===== config.mk =====
export PLATFORM = ihp-sg13g2
export DESIGN_NAME = mem_access_stage
export DESIGN_NICKNAME = d
export VERILOG_FILES = /design/src/rtl/mips_mem_pkg.sv /design/src/rtl/mem_load_align.sv /design/src/rtl/mem_access_stage.sv
export SDC_FILE = /design/constraint.sdc
export NUM_CORES = 1
export LEC_CHECK = 0
export BUFFER_PORTS_ARGS = -buffer_cell sg13g2_buf_2
export CAP_MARGIN = 20
export CORE_MARGIN = 25
export CORE_UTILIZATION = 50
export DETAILED_ROUTE_END_ITERATION = 12
export PLACE_DENSITY = 0.83
export SKIP_LAST_GASP = 1
export SYNTH_ARGS = -nofsm -noshare
export SYNTH_HDL_FRONTEND = slang
export SYNTH_HIERARCHICAL = 1
export SYNTH_SLANG_ARGS = --single-unit
export TNS_END_PERCENT = 30

===== constraint.sdc =====
create_clock -name clk -period 1.4 [get_ports clk]
set_input_delay 0.21 -clock clk [delete_from_list [all_inputs] [get_ports clk]]
set_output_delay 0.21 -clock clk [all_outputs]
set_load 0.02 [all_outputs]

===== src/rtl/mips_mem_pkg.sv =====
// Shared encodings for the MIPS MEM stage: access sizes, FSM states and lane helpers.
package mips_mem_pkg;

    localparam logic [1:0] SZ_BYTE = 2'b00;
    localparam logic [1:0] SZ_HALF = 2'b01;
    localparam logic [1:0] SZ_WORD = 2'b10;

    typedef enum logic [1:0] {
        IDLE = 2'b00,
        BUSY = 2'b01,
        DONE = 2'b10
    } state_e;

    // Size code 2'b11 is reserved and behaves as a full word.
    function automatic logic [3:0] lane_be(input logic [1:0] size, input logic [1:0] off);
        case (size)
            SZ_BYTE: return 4'b0001 << off;
            SZ_HALF: return 4'b0011 << {off[1], 1'b0};
            default: return 4'b1111;
        endcase
    endfunction

    function automatic logic [31:0] lane_wdata(input logic [1:0] size, input logic [31:0] w);
        case (size)
            SZ_BYTE: return {4{w[7:0]}};
            SZ_HALF: return {2{w[15:0]}};
            default: return w;
        endcase
    endfunction

endpackage


===== src/rtl/mem_load_align.sv =====
// Load lane select: shifts the addressed byte/half down to bit 0 and sign- or zero-extends it.
module mem_load_align
    import mips_mem_pkg::*;
(
    input  logic [31:0] rdata_i,
    input  logic [1:0]  off_i,
    input  logic [1:0]  size_i,
    input  logic        sign_i,
    output logic [31:0] data_o
);

    logic [31:0] byte_sh;
    logic [31:0] half_sh;

    assign byte_sh = rdata_i >> {off_i, 3'b000};
    assign half_sh = rdata_i >> {off_i[1], 4'b0000};

    always_comb begin
        data_o = rdata_i;
        case (size_i)
            SZ_BYTE: data_o = {{24{sign_i & byte_sh[7]}}, byte_sh[7:0]};
            SZ_HALF: data_o = {{16{sign_i & half_sh[15]}}, half_sh[15:0]};
            default: data_o = rdata_i;
        endcase
    end

endmodule


===== src/rtl/mem_access_stage.sv =====
// MIPS MEM stage: turns load/store control into a req/ack memory transaction with a watchdog.
// Optional misalignment trap enabled by defining MEM_ALIGN_CHK_EN.
module mem_access_stage
    import mips_mem_pkg::*;
#(
    parameter int TIMEOUT_CYC = 255
) (
    input  logic        clk,
    input  logic        rst,
    input  logic        valid_in,
    input  logic        mem_read_in,
    input  logic        mem_write_in,
    input  logic [1:0]  size_in,
    input  logic        sign_in,
    input  logic [31:0] addr_in,
    input  logic [31:0] wdata_in,
    output logic        stall,
    output logic        dmem_req,
    output logic        dmem_we,
    output logic [31:0] dmem_addr,
    output logic [3:0]  dmem_be,
    output logic [31:0] dmem_wdata,
    input  logic        dmem_ack,
    input  logic [31:0] dmem_rdata,
    output logic [31:0] rd_out,
    output logic        bus_err,
    output logic        align_err
);

    localparam int CW = (TIMEOUT_CYC < 2) ? 1 : $clog2(TIMEOUT_CYC + 1);
    localparam logic [CW:0] TO_LIM = (CW + 1)'(TIMEOUT_CYC);

    state_e      state_q, state_d;
    logic [31:0] addr_q, addr_d;
    logic [1:0]  off_q, off_d;
    logic [3:0]  be_q, be_d;
    logic [31:0] wdata_q, wdata_d;
    logic        we_q, we_d;
    logic [1:0]  size_q, size_d;
    logic        sign_q, sign_d;
    logic [CW-1:0] cnt_q, cnt_d;
    logic [31:0] rd_q, rd_d;
    logic        berr_q, berr_d;
    logic        aerr_q, aerr_d;

    logic        acc;
    logic        misalign;
    logic        timeout_hit;
    logic [CW:0] cnt_inc;
    logic [31:0] load_data;

    assign acc = valid_in & (mem_read_in | mem_write_in);

`ifdef MEM_ALIGN_CHK_EN
    assign misalign = ((size_in == SZ_HALF) && addr_in[0]) ||
                      (size_in[1] && (addr_in[1:0] != 2'b00));
`else
    assign misalign = 1'b0;
`endif

    // Watchdog fires on the BUSY cycle that would make the count reach the limit.
    assign cnt_inc     = {1'b0, cnt_q} + 1'b1;
    assign timeout_hit = (TIMEOUT_CYC != 0) && (cnt_inc == TO_LIM);

    mem_load_align u_align (
        .rdata_i (dmem_rdata),
        .off_i   (off_q),
        .size_i  (size_q),
        .sign_i  (sign_q),
        .data_o  (load_data)
    );

    always_comb begin
        state_d = state_q;
        addr_d  = addr_q;
        off_d   = off_q;
        be_d    = be_q;
        wdata_d = wdata_q;
        we_d    = we_q;
        size_d  = size_q;
        sign_d  = sign_q;
        cnt_d   = cnt_q;
        rd_d    = rd_q;
        berr_d  = 1'b0;
        aerr_d  = 1'b0;
        stall   = 1'b0;
        case (state_q)
            IDLE: begin
                stall = acc;
                if (acc) begin
                    addr_d  = {addr_in[31:2], 2'b00};
                    off_d   = addr_in[1:0];
                    be_d    = lane_be(size_in, addr_in[1:0]);
                    wdata_d = lane_wdata(size_in, wdata_in);
                    we_d    = mem_write_in;
                    size_d  = size_in;
                    sign_d  = sign_in;
                    cnt_d   = '0;
                    rd_d    = '0;
                    if (misalign) begin
                        aerr_d  = 1'b1;
                        state_d = DONE;
                    end else begin
                        state_d = BUSY;
                    end
                end
            end
            BUSY: begin
                stall = 1'b1;
                cnt_d = cnt_inc[CW-1:0];
                if (dmem_ack) begin
                    rd_d    = we_q ? 32'h0 : load_data;
                    state_d = DONE;
                end else if (timeout_hit) begin
                    rd_d    = 32'h0;
                    berr_d  = 1'b1;
                    state_d = DONE;
                end
            end
            DONE: state_d = IDLE;
            default: state_d = IDLE;
        endcase
    end

    always_ff @(posedge clk) begin
        if (rst) begin
            state_q <= IDLE;
            addr_q  <= '0;
            off_q   <= '0;
            be_q    <= '0;
            wdata_q <= '0;
            we_q    <= 1'b0;
            size_q  <= '0;
            sign_q  <= 1'b0;
            cnt_q   <= '0;
            rd_q    <= '0;
            berr_q  <= 1'b0;
            aerr_q  <= 1'b0;
        end else begin
            state_q <= state_d;
            addr_q  <= addr_d;
            off_q   <= off_d;
            be_q    <= be_d;
            wdata_q <= wdata_d;
            we_q    <= we_d;
            size_q  <= size_d;
            sign_q  <= sign_d;
            cnt_q   <= cnt_d;
            rd_q    <= rd_d;
            berr_q  <= berr_d;
            aerr_q  <= aerr_d;
        end
    end

    // Error flags are set on the transition into DONE, so they last exactly that cycle.
    assign dmem_req   = (state_q == BUSY);
    assign dmem_we    = (state_q == BUSY) & we_q;
    assign dmem_addr  = addr_q;
    assign dmem_be    = be_q;
    assign dmem_wdata = wdata_q;
    assign rd_out     = (state_q == DONE) ? rd_q : 32'h0;
    assign bus_err    = berr_q;
    assign align_err  = aerr_q;

endmodule


Word level (Yosys, flattened, before mapping). Cells that the tools add are included.

Input bits: 105. Output and inout bits: 105. Bits in registers: 115. Logic and storage cells: 55.

Eq/ne operators: 7. Reductions and logical operators: 9. Muxes and demuxes: 17. Bitwise gates (word level): 6. Shift-type cells: 4. Add/subtract/negate cells: 1.

Operators with widths (number): $pmux 32 s2 (3); $mux 32 (5); $shr 32x5->16 (1); $shr 32x5->8 (1); $pmux 8 s2 (1); $add 8x1->9 const B (1); $eq 9x8->1 const B (1); $mux 8 (1); $pmux 4 s2 (1); $eq 2x1->1 const B (3); $logic_not 2->1 (3); $mux 2 (3); $reduce_and 2->1 (3); $and 1x1->1 (4); $pmux 2 s2 (1); $shl 1x2->4 const A (1); $shl 2x2->4 const A (1); $ne 3x1->1 const B (1); $reduce_and 3->1 (1); $reduce_or 3->1 (1); $eq 2x2->1 const B (1); $ne 2x2->1 const B (1); $pmux 1 s2 (1); $reduce_bool 2->1 (1); 3 further kinds (3).

Longest topological paths before layout. Gate-level depths: netlist (run 1).

Depth after elaboration: 6. Gate-level depth with buffers: 9. Depth with buffers taken out: 6.

Hierarchy. Netlist (run 1), hierarchy kept.

Modules (own cells, without submodules): mem_access_stage (cells an instance 610, seq. area each 5633.7 sq um, instances 1, area an instance 10020.8 sq um); mem_load_align (cells an instance 124, seq. area each 0.0 sq um, instances 1, area an instance 1227.8 sq um).

Worst setup path before layout (run 1). No wires, ideal clock.

Path kind: register to register. Start: register cnt_q[2]. End: register rd_q[21]. Data arrival time: 994 ps. Required time: 1278 ps. Setup slack: 285 ps. Cell stages (with the launch flop): 7. Period minus slack after synthesis: 1115 ps. Path buffers: 2. Library setup time: 122 ps. Cell sequence: dfrbpq_1 -> buf_8 -> and4_2 -> nand4_1 -> a21oi_2 -> buf_8 -> o21ai_1.

Cells in the longest elaborated chain, start to end: 4.

RTL lines: start, declared (line mem_access_stage.sv:41) `logic [CW-1:0] cnt_q, cnt_d;`; start signal, assigned (line mem_access_stage.sv:148) `cnt_q <= cnt_d;`; $add 8x1->9 (line mem_access_stage.sv:62) `assign cnt_inc = {1'b0, cnt_q} + 1'b1;`; $eq 9x8->1 (line mem_access_stage.sv:63) `assign timeout_hit = (TIMEOUT_CYC != 0) && (cnt_inc == TO_LIM);`; $ne 3x1->1 (no source line); $reduce_and 3->1 (no source line); end signal, assigned (line mem_access_stage.sv:149) `rd_q <= rd_d;`; end, declared (line mem_access_stage.sv:42) `logic [31:0] rd_q, rd_d;`.

No other way between the ends. A chain may end at the register's enable or synchronous reset.

Worst setup path in the final report (run 1).
Start: register state_q[0]. End: output dmem_req.

Cells in the longest elaborated chain, start to end: 1.

RTL lines: start, declared (line mem_access_stage.sv:33) `state_e state_q, state_d;`; start signal, assigned (line mem_access_stage.sv:140) `state_q <= state_d;`; $eq 2x1->1 (line mem_access_stage.sv:156) `assign dmem_req = (state_q == BUSY);`; end, declared (line mem_access_stage.sv:18) `output logic dmem_req,`.

No other way between the ends.

==> key figures, run 1 <==
Setup path
  • Worst Setup End Kind: primary output
  • R2R Path Start: size_q[1]$_SDFFE_PP0P_
  • Reg2Reg Depth: 8
  • CP Launch Type: flip-flop
  • Critical Path RT: 1190 ps
  • Reg-to-reg slack, setup: 120 ps
  • FF-to-FF End: rd_q[0]$_SDFFE_PP0P_
  • CP Max Fanout: 6
  • Critical Path AT: 1100 ps
  • Critical Setup Path Class: reg -> out

Route
  • Antenna-violating nets left: 0
  • Via count: 6156
  • Iteration-0 DRC Markers: 370
  • Drt total wl: 29200 um
  • Vias per Instance: 5.36
  • DR WL/cell: 25.5 um
  • Pre-antenna DRT Iters: 5
  • DRC viols: 0

Logic synthesis
  • Mapped cell area: 11200 um^2
  • Sequential-to-total area share from yosys stat: 50.1%
  • Largest family of logic cells by synthesized area: simple AND/OR/NAND/NOR gates
  • Compound-cell area share of the yosys netlist: 13.1%
  • Synthesis Warnings: 4
  • Syn_area_per_cell: 15.3 um^2
  • Proportion of synthesized area in mux cells: 5.68%
  • Synthesized instance count: 734
  • Xor and xnor area share after synthesis: 0%
  • Simple-Gate Fraction of Synth Area: 25.3%
  • Yosys reg bits: 115
  • Unique masters post-synth: 28

Min path
  • Hold/Removal Path Class: in -> reg
  • Worst min-delay path endpoint: dmem_addr[8]$_SDFFE_PP0P_
  • Min-delay src: addr_in[8]
  • WHS Path Cells: 3

Power
  • Net Sw Frac: 18.8%
  • Clock share of power: 45.7%
  • P_leak: 507 nW
  • Internal: 8.44 mW
  • Power share of the combinational group: 9.0%
  • Seq pwr share: 45.4%
  • NetSw: 1.95 mW
  • Pwr per Cell Area: 658 nW/um^2
  • Peak VDD IR: 0.0224 V

Timing
  • Final setup violation count: 0
  • Final slew viol count: 0
  • Fin. Hold Viols: 0
  • Min Tclk post-route: 1310 ps
  • Fmax: 766 MHz
  • Max-fanout violation count: 1
  • Worst Clk Skew: 7.20 ps
  • Final Cycle Share: 93.2%
  • WHS: 25.9 ps
  • Slew headroom: 87.5%
  • Least-Margin Pin Slew: 312 ps
  • RSZ-0062 raised after global routing: true

Clocking
  • CTS root buf: buf_8
  • Clock Tree Buf Depth: 3
  • Cts bufs inserted: 49
  • Clock Pin Slew Worst Setup and Hold Paths: 20 ps
  • CTS Sinks: 115
  • CTS tree: done
  • Skew-Pair Late Insertion Delay: 360 ps
  • H-Tree Depth: 5

GRT
  • Initial antenna violation count: 0
  • Vias in the first global route: 6302
  • Largest net degree at the start of global routing: 17
  • GR Overflow Total: 0
  • First-pass GRT wire length: 43700 um
  • Global Route Usage Sum: 9.72%

Floorplanning
  • # Taps: 0
  • Die Wd: 200 um
  • Die Area: 40000 um^2
  • Std-Cell Rows: 39
  • Initial Util: 51.1%
  • IO Pins: 210
  • Core region area: 22000 um^2
  • Die Y: 200 um

Outcome
  • Failing checks: fanout limit
  • Outcome: finished, violations left

Layout
  • Number of diodes: 0
  • Post-route insts no fill: 1148
  • Share of layout cells above drive strength 1: 25.3%
  • Most frequent cells in the layout: 220 x buf_2, 195 x nand2_1, 115 x tiehi
  • Commonest non-fill, non-tap cell in the layout: buf_2
  • Area delta synth->final: 40.3%
  • Nets: 1242

Placed design
  • Placed insts: 1083
  • Placer Congestion: 0.587
  • DPL Wire Length: 23600 um
  • # port buffers: 206

Flow run
  • Max_cap viols: 0
-- cells in the mapped netlist (all sizes together) --
cell    number  area share [%]
nand2      195              13
dfrbpq     115              50
a21oi       64             5.3
nor2        63             4.1
buf         60             5.2
o21ai       52             4.2
and2        37             3.0
mux2        35             5.7
nor3        30             2.4
a22oi       19             1.8
a21o        16             1.8
nor2b       15             1.2
inv         10            0.48
nand3        6            0.48
nand4        4            0.39
or2          4            0.32
nand2b       3            0.24
or3          2            0.23
and4         1            0.15
nor4         1            0.19
tiehi        1           0.065
tielo        1           0.065
-- per-stage QoR --
step | util (%) | setup WS, ps | TNS, ps | total power, mW | instance area, um^2
after global routing | 71.7 | -22.8 | -47.4 | 10.7 | 15800
after CTS | 71.6 | -24.7 | -153 | 10.4 | 15800
after detailed placement | 64.3 | 101 | 0 | 5.66 | 14200
final | 71.7 | 94.9 | 0 | 10.4 | 15800
after global placement | 64.3 | 111 | 0 | 5.64 | 14200
after floorplan | - | 285 | 0 | 5.27 | 12100
-- worst max-delay path by stage --
| stage | slack, ps | end | start |
|---|---|---|---|
| 6_report | 90 | dmem_req | state_q[0]$_SDFFE_PP0P_ |
| 5_1_grt | -20 | dmem_req | state_q[0]$_SDFFE_PP0P_ |
| 4_1_cts | -20 | rd_out[26] | state_q[1]$_SDFFE_PP0P_ |
| 3_5_place_dp | 100 | dmem_addr[18]$_SDFFE_PP0P_ | mem_write_in |
| 3_3_place_gp | 110 | dmem_addr[20]$_SDFFE_PP0P_ | mem_write_in |
| 2_1_floorplan | 280 | rd_q[21]$_SDFFE_PP0P_ | cnt_q[2]$_SDFFE_PP0P_ |
-- critical path, cell delays in order, from the launching register on --
cell	delay, ps
dfrbpq_1	230
nand2b_2	110
inv_1	130
buf_1	130
buf_2	130
-- what timing repair did --
| action | CTS | global route |
|---|---|---|
| gates resized for setup | 2 | 5 |
| setup endpoints to repair | 24 | 33 |
| setup buffers | 0 | 2 |
| hold buffers | 1 | 0 |
| endpoints found under the hold margin | 1 | 0 |
-- power groups by stage --
stage | sequential, mW | combinational (mW) | clock [mW]
floorplan | 4.80 | 0.472 | 0
global placement | 4.74 | 0.896 | 0
detailed placement | 4.75 | 0.910 | 0
CTS | 4.71 | 0.922 | 4.76
global route | 4.73 | 1.02 | 4.95
finish | 4.71 | 0.933 | 4.74
-- routing by layer --
layer | wire length, um | GRT usage [%] | vias up
Metal1 | - | - | 3223
Metal4 | 1140 | 0.0336 | 0
Metal5 | 0 | 0 | -
Metal3 | 13000 | 15.5 | 215
Metal2 | 15100 | 24.2 | 2718
-- registers in the layout (all words and copies together), names as in the netlist --
signal	cells
dmem_addr	30
rd_q	32
dmem_wdata	32
cnt_q	8
bus_err	1
dmem_be	4
we_q	1
size_q	2
sign_q	1
state_q	2
off_q	2
-- logic make-up (layout without fill, tap and decap cells) --
group	count (synthesis)	after routing
buffers and inverters	70	368
muxes	35	35
DFF	115	115
and+or+nand+nor	361	361
AOI/OAI and AO/OA	151	151
other	2	118
-- area by class of cell --
type,instances,area [um^2]
inverters,10,54.4
clock inverters,13,70.8
flip-flops and latches,115,5640
tie cells,118,856
repair buffers,296,2700
clock buffers,49,1500
multi-input cells,547,4970
fillers,1015,6220
Power figures use the tool's default switching activity.
==> inputs of run 2 (changes only) <==
Clock period 1.4 ns to 1.65 ns, I/O delays scaled along.
==> key figures, run 2 (synthesis results as in run 1) <==
Setup path
  • Critical Path RT: 1880 ps (was 1190 ps)
  • Critical Path AT: 1730 ps (was 1100 ps)
  • Critical path buffers and inverters: 2 (was 3)
  • Crit path cell chain: and4_2, nand4_1, a21oi_2, buf_1, buf_2, o21ai_1 (was nand2b_2, inv_1, buf_1, buf_2)
  • Critical Setup Path Class: reg -> reg (was reg -> out)
  • Reg-to-reg slack, setup: 160 ps (was 120 ps)
  • CP peak stage delay: 240 ps (was 230 ps)
  • Slowest stage cell, crit path: dfrbpq_1 (unchanged)
  • Crit path max-delay family: simple AND/OR/NAND/NOR gates (was buffers and inverters)
  • CP Launch Type: flip-flop (unchanged)
  • CP Max Fanout: 8 (was 6)
  • Worst Setup End Kind: flip-flop (was primary output)

Route
  • Via count: 6157 (was 6156)
  • DRC viols: 0 (unchanged)
  • Iteration-0 DRC Markers: 372 (was 370)
  • Drt total wl: 30100 um (was 29200 um)
  • Vias per Instance: 5.41 (was 5.36)
  • DR WL/cell: 26.4 um (was 25.5 um)
  • Pre-antenna DRT Iters: 5 (unchanged)
  • Antenna-violating nets left: 0 (unchanged)

Timing
  • Least-Margin Pin Slew: 358 ps (was 312 ps)
  • Min Tclk post-route: 1490 ps
  • Final slew viol count: 0 (unchanged)
  • Final Cycle Share: 90.4%
  • RSZ-0062 raised after global routing: false (was true)
  • Worst Clk Skew: 4.11 ps (was 7.20 ps)
  • Setup TNS: 0 ps (unchanged)
  • Fmax: 671 MHz
  • Max-fanout violation count: 1 (unchanged)
  • WHS: 46.5 ps (was 25.9 ps)
  • Slew headroom: 85.7% (was 87.5%)
  • Final setup violation count: 0 (unchanged)
  • Fin. Hold Viols: 0 (unchanged)

Floorplanning
  • Initial Util: 51.1% (unchanged)
  • Die Wd: 200 um (unchanged)
  • Core region area: 22000 um^2 (unchanged)
  • Std-Cell Rows: 39 (unchanged)
  • # Taps: 0 (unchanged)
  • IO Pins: 210 (unchanged)
  • Die Y: 200 um (unchanged)
  • Die Area: 40000 um^2 (unchanged)

Clocking
  • Post-CTS Setup Repair Bufs: 0 (unchanged)
  • CTS root buf: buf_8 (unchanged)
  • CTS Sinks: 115 (unchanged)
  • Skew-Pair Late Insertion Delay: 360 ps (about the same)
  • Hold Buf Count CTS: 0 (was 1)
  • H-Tree Depth: 5 (unchanged)
  • CTS tree: done (unchanged)
  • Cts bufs inserted: 49 (unchanged)
  • Clock Pin Slew Worst Setup and Hold Paths: 20 ps (about the same)
  • Post_cts resized: 1 (was 2)
  • Clock Tree Buf Depth: 3 (unchanged)

GRT
  • First-pass GRT wire length: 44300 um (was 43700 um)
  • GR Overflow Total: 0 (unchanged)
  • Vias in the first global route: 6201 (was 6302)
  • Initial antenna violation count: 0 (unchanged)
  • Largest net degree at the start of global routing: 17 (unchanged)
  • Global Route Usage Sum: 9.86% (was 9.72%)

Min path
  • Hold/Removal Path Class: in -> reg (unchanged)

Layout
  • Nets: 1233 (was 1242)
  • Most frequent cells in the layout: 216 x buf_2, 195 x nand2_1, 115 x dfrbpq_1, 115 x tiehi, 69 x buf_1 (was 220 x buf_2, 195 x nand2_1, 115 x tiehi)
  • Final core occ: 70.7% (was 71.7%)
  • Share of layout cells above drive strength 1: 24.1% (was 25.3%)
  • Commonest non-fill, non-tap cell in the layout: buf_2 (unchanged)
  • Area delta synth->final: 38.4% (was 40.3%)
  • Number of diodes: 0 (unchanged)

Placed design
  • Placer Congestion: 0.594 (was 0.587)
  • DPL Wire Length: 24100 um (was 23600 um)
  • # port buffers: 206 (unchanged)

Outcome
  • Outcome: finished, violations left (unchanged)
  • Failing checks: fanout limit (unchanged)

Flow run
  • Max_cap viols: 0 (unchanged)

Power
  • Peak VDD IR: 0.0236 V (was 0.0224 V)
  • P_leak: 506 nW (was 507 nW)
  • Pwr per Cell Area: 565 nW/um^2 (was 658 nW/um^2)
  • Overall Power: 8.80 mW (was 10.4 mW)
run 2: cell count changes in the layout (fill, tap and decap cells not counted), sizes merged:
cell         change
dlygate4sd3      -1
buf              -8
run 2: cell type report:
cell class / count / area (um^2)
clock buffers: 49 / 1500
clock inverters: 13 / 70.8
fillers: 1068 / 6440
inverters: 10 / 54.4
multi-input cells: 547 / 4960
flip-flops and latches: 115 / 5630
tie cells: 118 / 856
repair buffers: 287 / 2490
run 2: worst paths after layout:
path                              start                    end  cells past startpoint
setup reg to reg  cnt_q[2]$_SDFFE_PP0P_  rd_q[13]$_SDFFE_PP0P_                      6
hold / removal                 dmem_ack     bus_err$_SDFF_PP0_                      2
setup / recovery  cnt_q[2]$_SDFFE_PP0P_  rd_q[13]$_SDFFE_PP0P_                      6
hold reg to reg   rd_q[19]$_SDFFE_PP0P_  rd_q[19]$_SDFFE_PP0P_                      2
run 2: metal layers:
layer	share of wire, %	global-route usage, %	wire length [um]
Metal5	0	0	0
Metal4	3.3	0	988
Metal3	44	15.2	13100
Metal2	53	25.3	16000
run 2: power by group:
group	switching [mW]	internal, mW
Combinational	0.464	0.305
Clock	1.14	2.89
Sequential	0.0538	3.95
run 2: worst register-to-register path, stage delays in order (launching register included):
cell and delay (ps):
dfrbpq_1 240, and4_2 210, nand4_1 240, a21oi_2 210, buf_1 210, buf_2 170, o21ai_1 80
run 2: stage by stage:
step,cell area (um^2),setup WS (ps),std cells
floorplan,12100,535,850
global placement,14000,286,1077
detailed placement,14000,197,1077
CTS,15600,142,1139
global route,15600,54.3,1139
finish,15600,159,1139
==> inputs of run 3 (changes only) <==
Settings changed: PLACE_DENSITY 0.83 to 0.81, SKIP_LAST_GASP 1 to not set.
==> key figures, run 3 (synthesis results as in run 1) <==
Layout
  • Register area: 5630 um^2 (unchanged)
  • Area delta synth->final: 39.0% (was 38.4%)
  • Multi-input combinational cell area: 4960 um^2 (about the same)
  • Design area: 15600 um^2 (about the same)
  • Most frequent cells in the layout: 213 x buf_2, 195 x nand2_1, 115 x dfrbpq_1, 115 x tiehi, 77 x buf_1 (was 216 x buf_2, 195 x nand2_1, 115 x dfrbpq_1, 115 x tiehi, 69 x buf_1)
  • Number of diodes: 0 (unchanged)
  • Share of layout cells above drive strength 1: 23.9% (was 24.1%)
  • Commonest non-fill, non-tap cell in the layout: buf_2 (unchanged)
  • Final core occ: 71.1% (was 70.7%)
  • Nets: 1241 (was 1233)
  • Fillcell total: 1056 (was 1068)

GRT
  • Gr busiest metal: Metal2 (unchanged)
  • Largest net degree at the start of global routing: 17 (unchanged)
  • GR Layer Usage Metal2: 24.7% (was 25.3%)
  • Vias in the first global route: 6192 (was 6201)
  • Initial antenna violation count: 0 (unchanged)
  • Global Route Usage Sum: 9.95% (was 9.86%)
  • First-pass GRT wire length: 44200 um (was 44300 um)
  • Grt Metal4 use: 0% (unchanged)
  • GR Overflow Total: 0 (unchanged)
  • Metal3 Use GR: 16.0% (was 15.2%)

Route
  • DR WL/cell: 25.9 um (was 26.4 um)
  • Pre-antenna DRT Iters: 5 (unchanged)
  • Drt total wl: 29800 um (was 30100 um)
  • Antenna-violating nets left: 0 (unchanged)
  • Metal3 routed WL: 13600 um (was 13100 um)
  • Metal2 WL: 15400 um (was 16000 um)
  • Metal4 wire len: 804 um (was 988 um)
  • DRC viols: 0 (unchanged)
  • Vias per Instance: 5.31 (was 5.41)
  • Via count: 6087 (was 6157)
  • Iteration-0 DRC Markers: 293 (was 372)

Min path
  • WHS Path Cells: 2 (unchanged)
  • Hold/Removal Path Class: in -> reg (unchanged)
  • Min-delay src: dmem_ack (unchanged)
  • Worst min-delay path endpoint: bus_err$_SDFF_PP0_ (unchanged)

Clocking
  • Clock Tree Buf Depth: 3 (unchanged)
  • Hold Buf Count CTS: 0 (unchanged)
  • Post-CTS Setup Repair Bufs: 0 (unchanged)
  • CTS root buf: buf_8 (unchanged)
  • CTS Sinks: 115 (unchanged)
  • Cts bufs inserted: 49 (unchanged)
  • Clock Pin Slew Worst Setup and Hold Paths: 20 ps (about the same)
  • Skew-Pair Late Insertion Delay: 370 ps (was 360 ps)
  • H-Tree Depth: 5 (unchanged)
  • CTS tree: done (unchanged)
  • Post_cts resized: 0 (was 1)

Timing
  • RSZ-0062 raised after global routing: false (unchanged)
  • Final setup violation count: 0 (unchanged)
  • Final Cycle Share: 87.5% (was 90.4%)
  • Slew headroom: 82.7% (was 85.7%)
  • Max-fanout violation count: 1 (unchanged)
  • Fmax: 693 MHz (was 671 MHz)
  • Min Tclk post-route: 1440 ps (was 1490 ps)
  • Least-Margin Pin Slew: 433 ps (was 358 ps)
  • WHS: 29.0 ps (was 46.5 ps)
  • Setup TNS: 0 ps (unchanged)
  • Worst Clk Skew: 7.49 ps (was 4.11 ps)
  • Final slew viol count: 0 (unchanged)
  • Fin. Hold Viols: 0 (unchanged)

Floorplanning
  • Std-Cell Rows: 39 (unchanged)
  • Core region area: 22000 um^2 (unchanged)
  • # Taps: 0 (unchanged)
  • IO Pins: 210 (unchanged)
  • Initial Util: 51.1% (unchanged)
  • Die Y: 200 um (unchanged)
  • Die Wd: 200 um (unchanged)
  • Die Area: 40000 um^2 (unchanged)

Outcome
  • Outcome: finished, violations left (unchanged)
  • Failing checks: fanout limit (unchanged)

Placed design
  • DP Area: 14100 um^2 (was 14000 um^2)
  • Placer Congestion: 0.598 (was 0.594)
  • DPL Wire Length: 23800 um (was 24100 um)
  • # port buffers: 206 (unchanged)

Power
  • Peak VDD IR: 0.00722 V (was 0.0236 V)
  • P_leak: 505 nW (was 506 nW)
  • Overall Power: 8.79 mW (was 8.80 mW)
  • Pwr per Cell Area: 562 nW/um^2 (was 565 nW/um^2)

Setup path
  • FF-to-FF End: rd_q[2]$_SDFFE_PP0P_ (was rd_q[13]$_SDFFE_PP0P_)
  • Worst Setup End Kind: primary output (was flip-flop)
  • Critical Path AT: 1200 ps (was 1730 ps)
  • CP Launch Type: flip-flop (unchanged)
  • CP Max Fanout: 8 (unchanged)
  • Critical Path RT: 1400 ps (was 1880 ps)
  • Reg-to-reg slack, setup: 260 ps (was 160 ps)
  • Reg2Reg Depth: 5 (was 6)
  • R2R Path Start: cnt_q[2]$_SDFFE_PP0P_ (unchanged)
  • Critical Setup Path Class: reg -> out (was reg -> reg)

Flow run
  • Max_cap viols: 0 (unchanged)
[run 3: worst max-delay path by stage]
stage | startpoint | end | slack (ps) | cells after the start
2_1_floorplan | cnt_q[2]$_SDFFE_PP0P_ | rd_q[21]$_SDFFE_PP0P_ | 530 | 6
3_3_place_gp | off_q[1]$_SDFFE_PP0P_ | rd_q[15]$_SDFFE_PP0P_ | 340 | 9
3_5_place_dp | mem_write_in | dmem_wdata[14]$_SDFFE_PP0P_ | 280 | 8
4_1_cts | state_q[1]$_SDFFE_PP0P_ | rd_out[7] | 50 | 5
5_1_grt | state_q[1]$_SDFFE_PP0P_ | rd_out[14] | 70 | 5
6_report | state_q[1]$_SDFFE_PP0P_ | rd_out[14] | 210 | 5
[run 3: metal layers]
layer	vias up	part of all wire (%)
Metal5	-	0
Metal4	0	2.7
Metal3	144	46
Metal2	2719	52
Metal1	3224	-
[run 3: layout make-up]
class                           count  share of cell area, %
Timing Repair Buffer              295                   16.4
Clock buffer                       49                   9.62
Sequential cell                   115                   36.0
Multi-Input combinational cell    547                   31.7
Tie cell                          118                   5.48
Inverter                           10                  0.348
Clock inverter                     13                  0.452
[run 3: through the flow]
step,setup WS (ps),instances
after floorplan,535,850
after global placement,339,1085
after detailed placement,277,1085
after CTS,54.4,1147
after global routing,70.7,1147
final,206,1147
[run 3: power breakdown]
| group | total, mW | switching, mW | internal, mW |
|---|---|---|---|
| clock | 4.01 | 1.12 | 2.89 |
| sequential | 4.00 | 0.0532 | 3.95 |
| combinational | 0.776 | 0.466 | 0.311 |
| total | 8.79 | 1.64 | 7.15 |
[run 3: worst max-delay path: stages, from the launching register on]
cell	delay [ps]
dfrbpq_1	230
nor2b_1	120
buf_2	130
buf_2	130
and2_1	110
buf_2	110
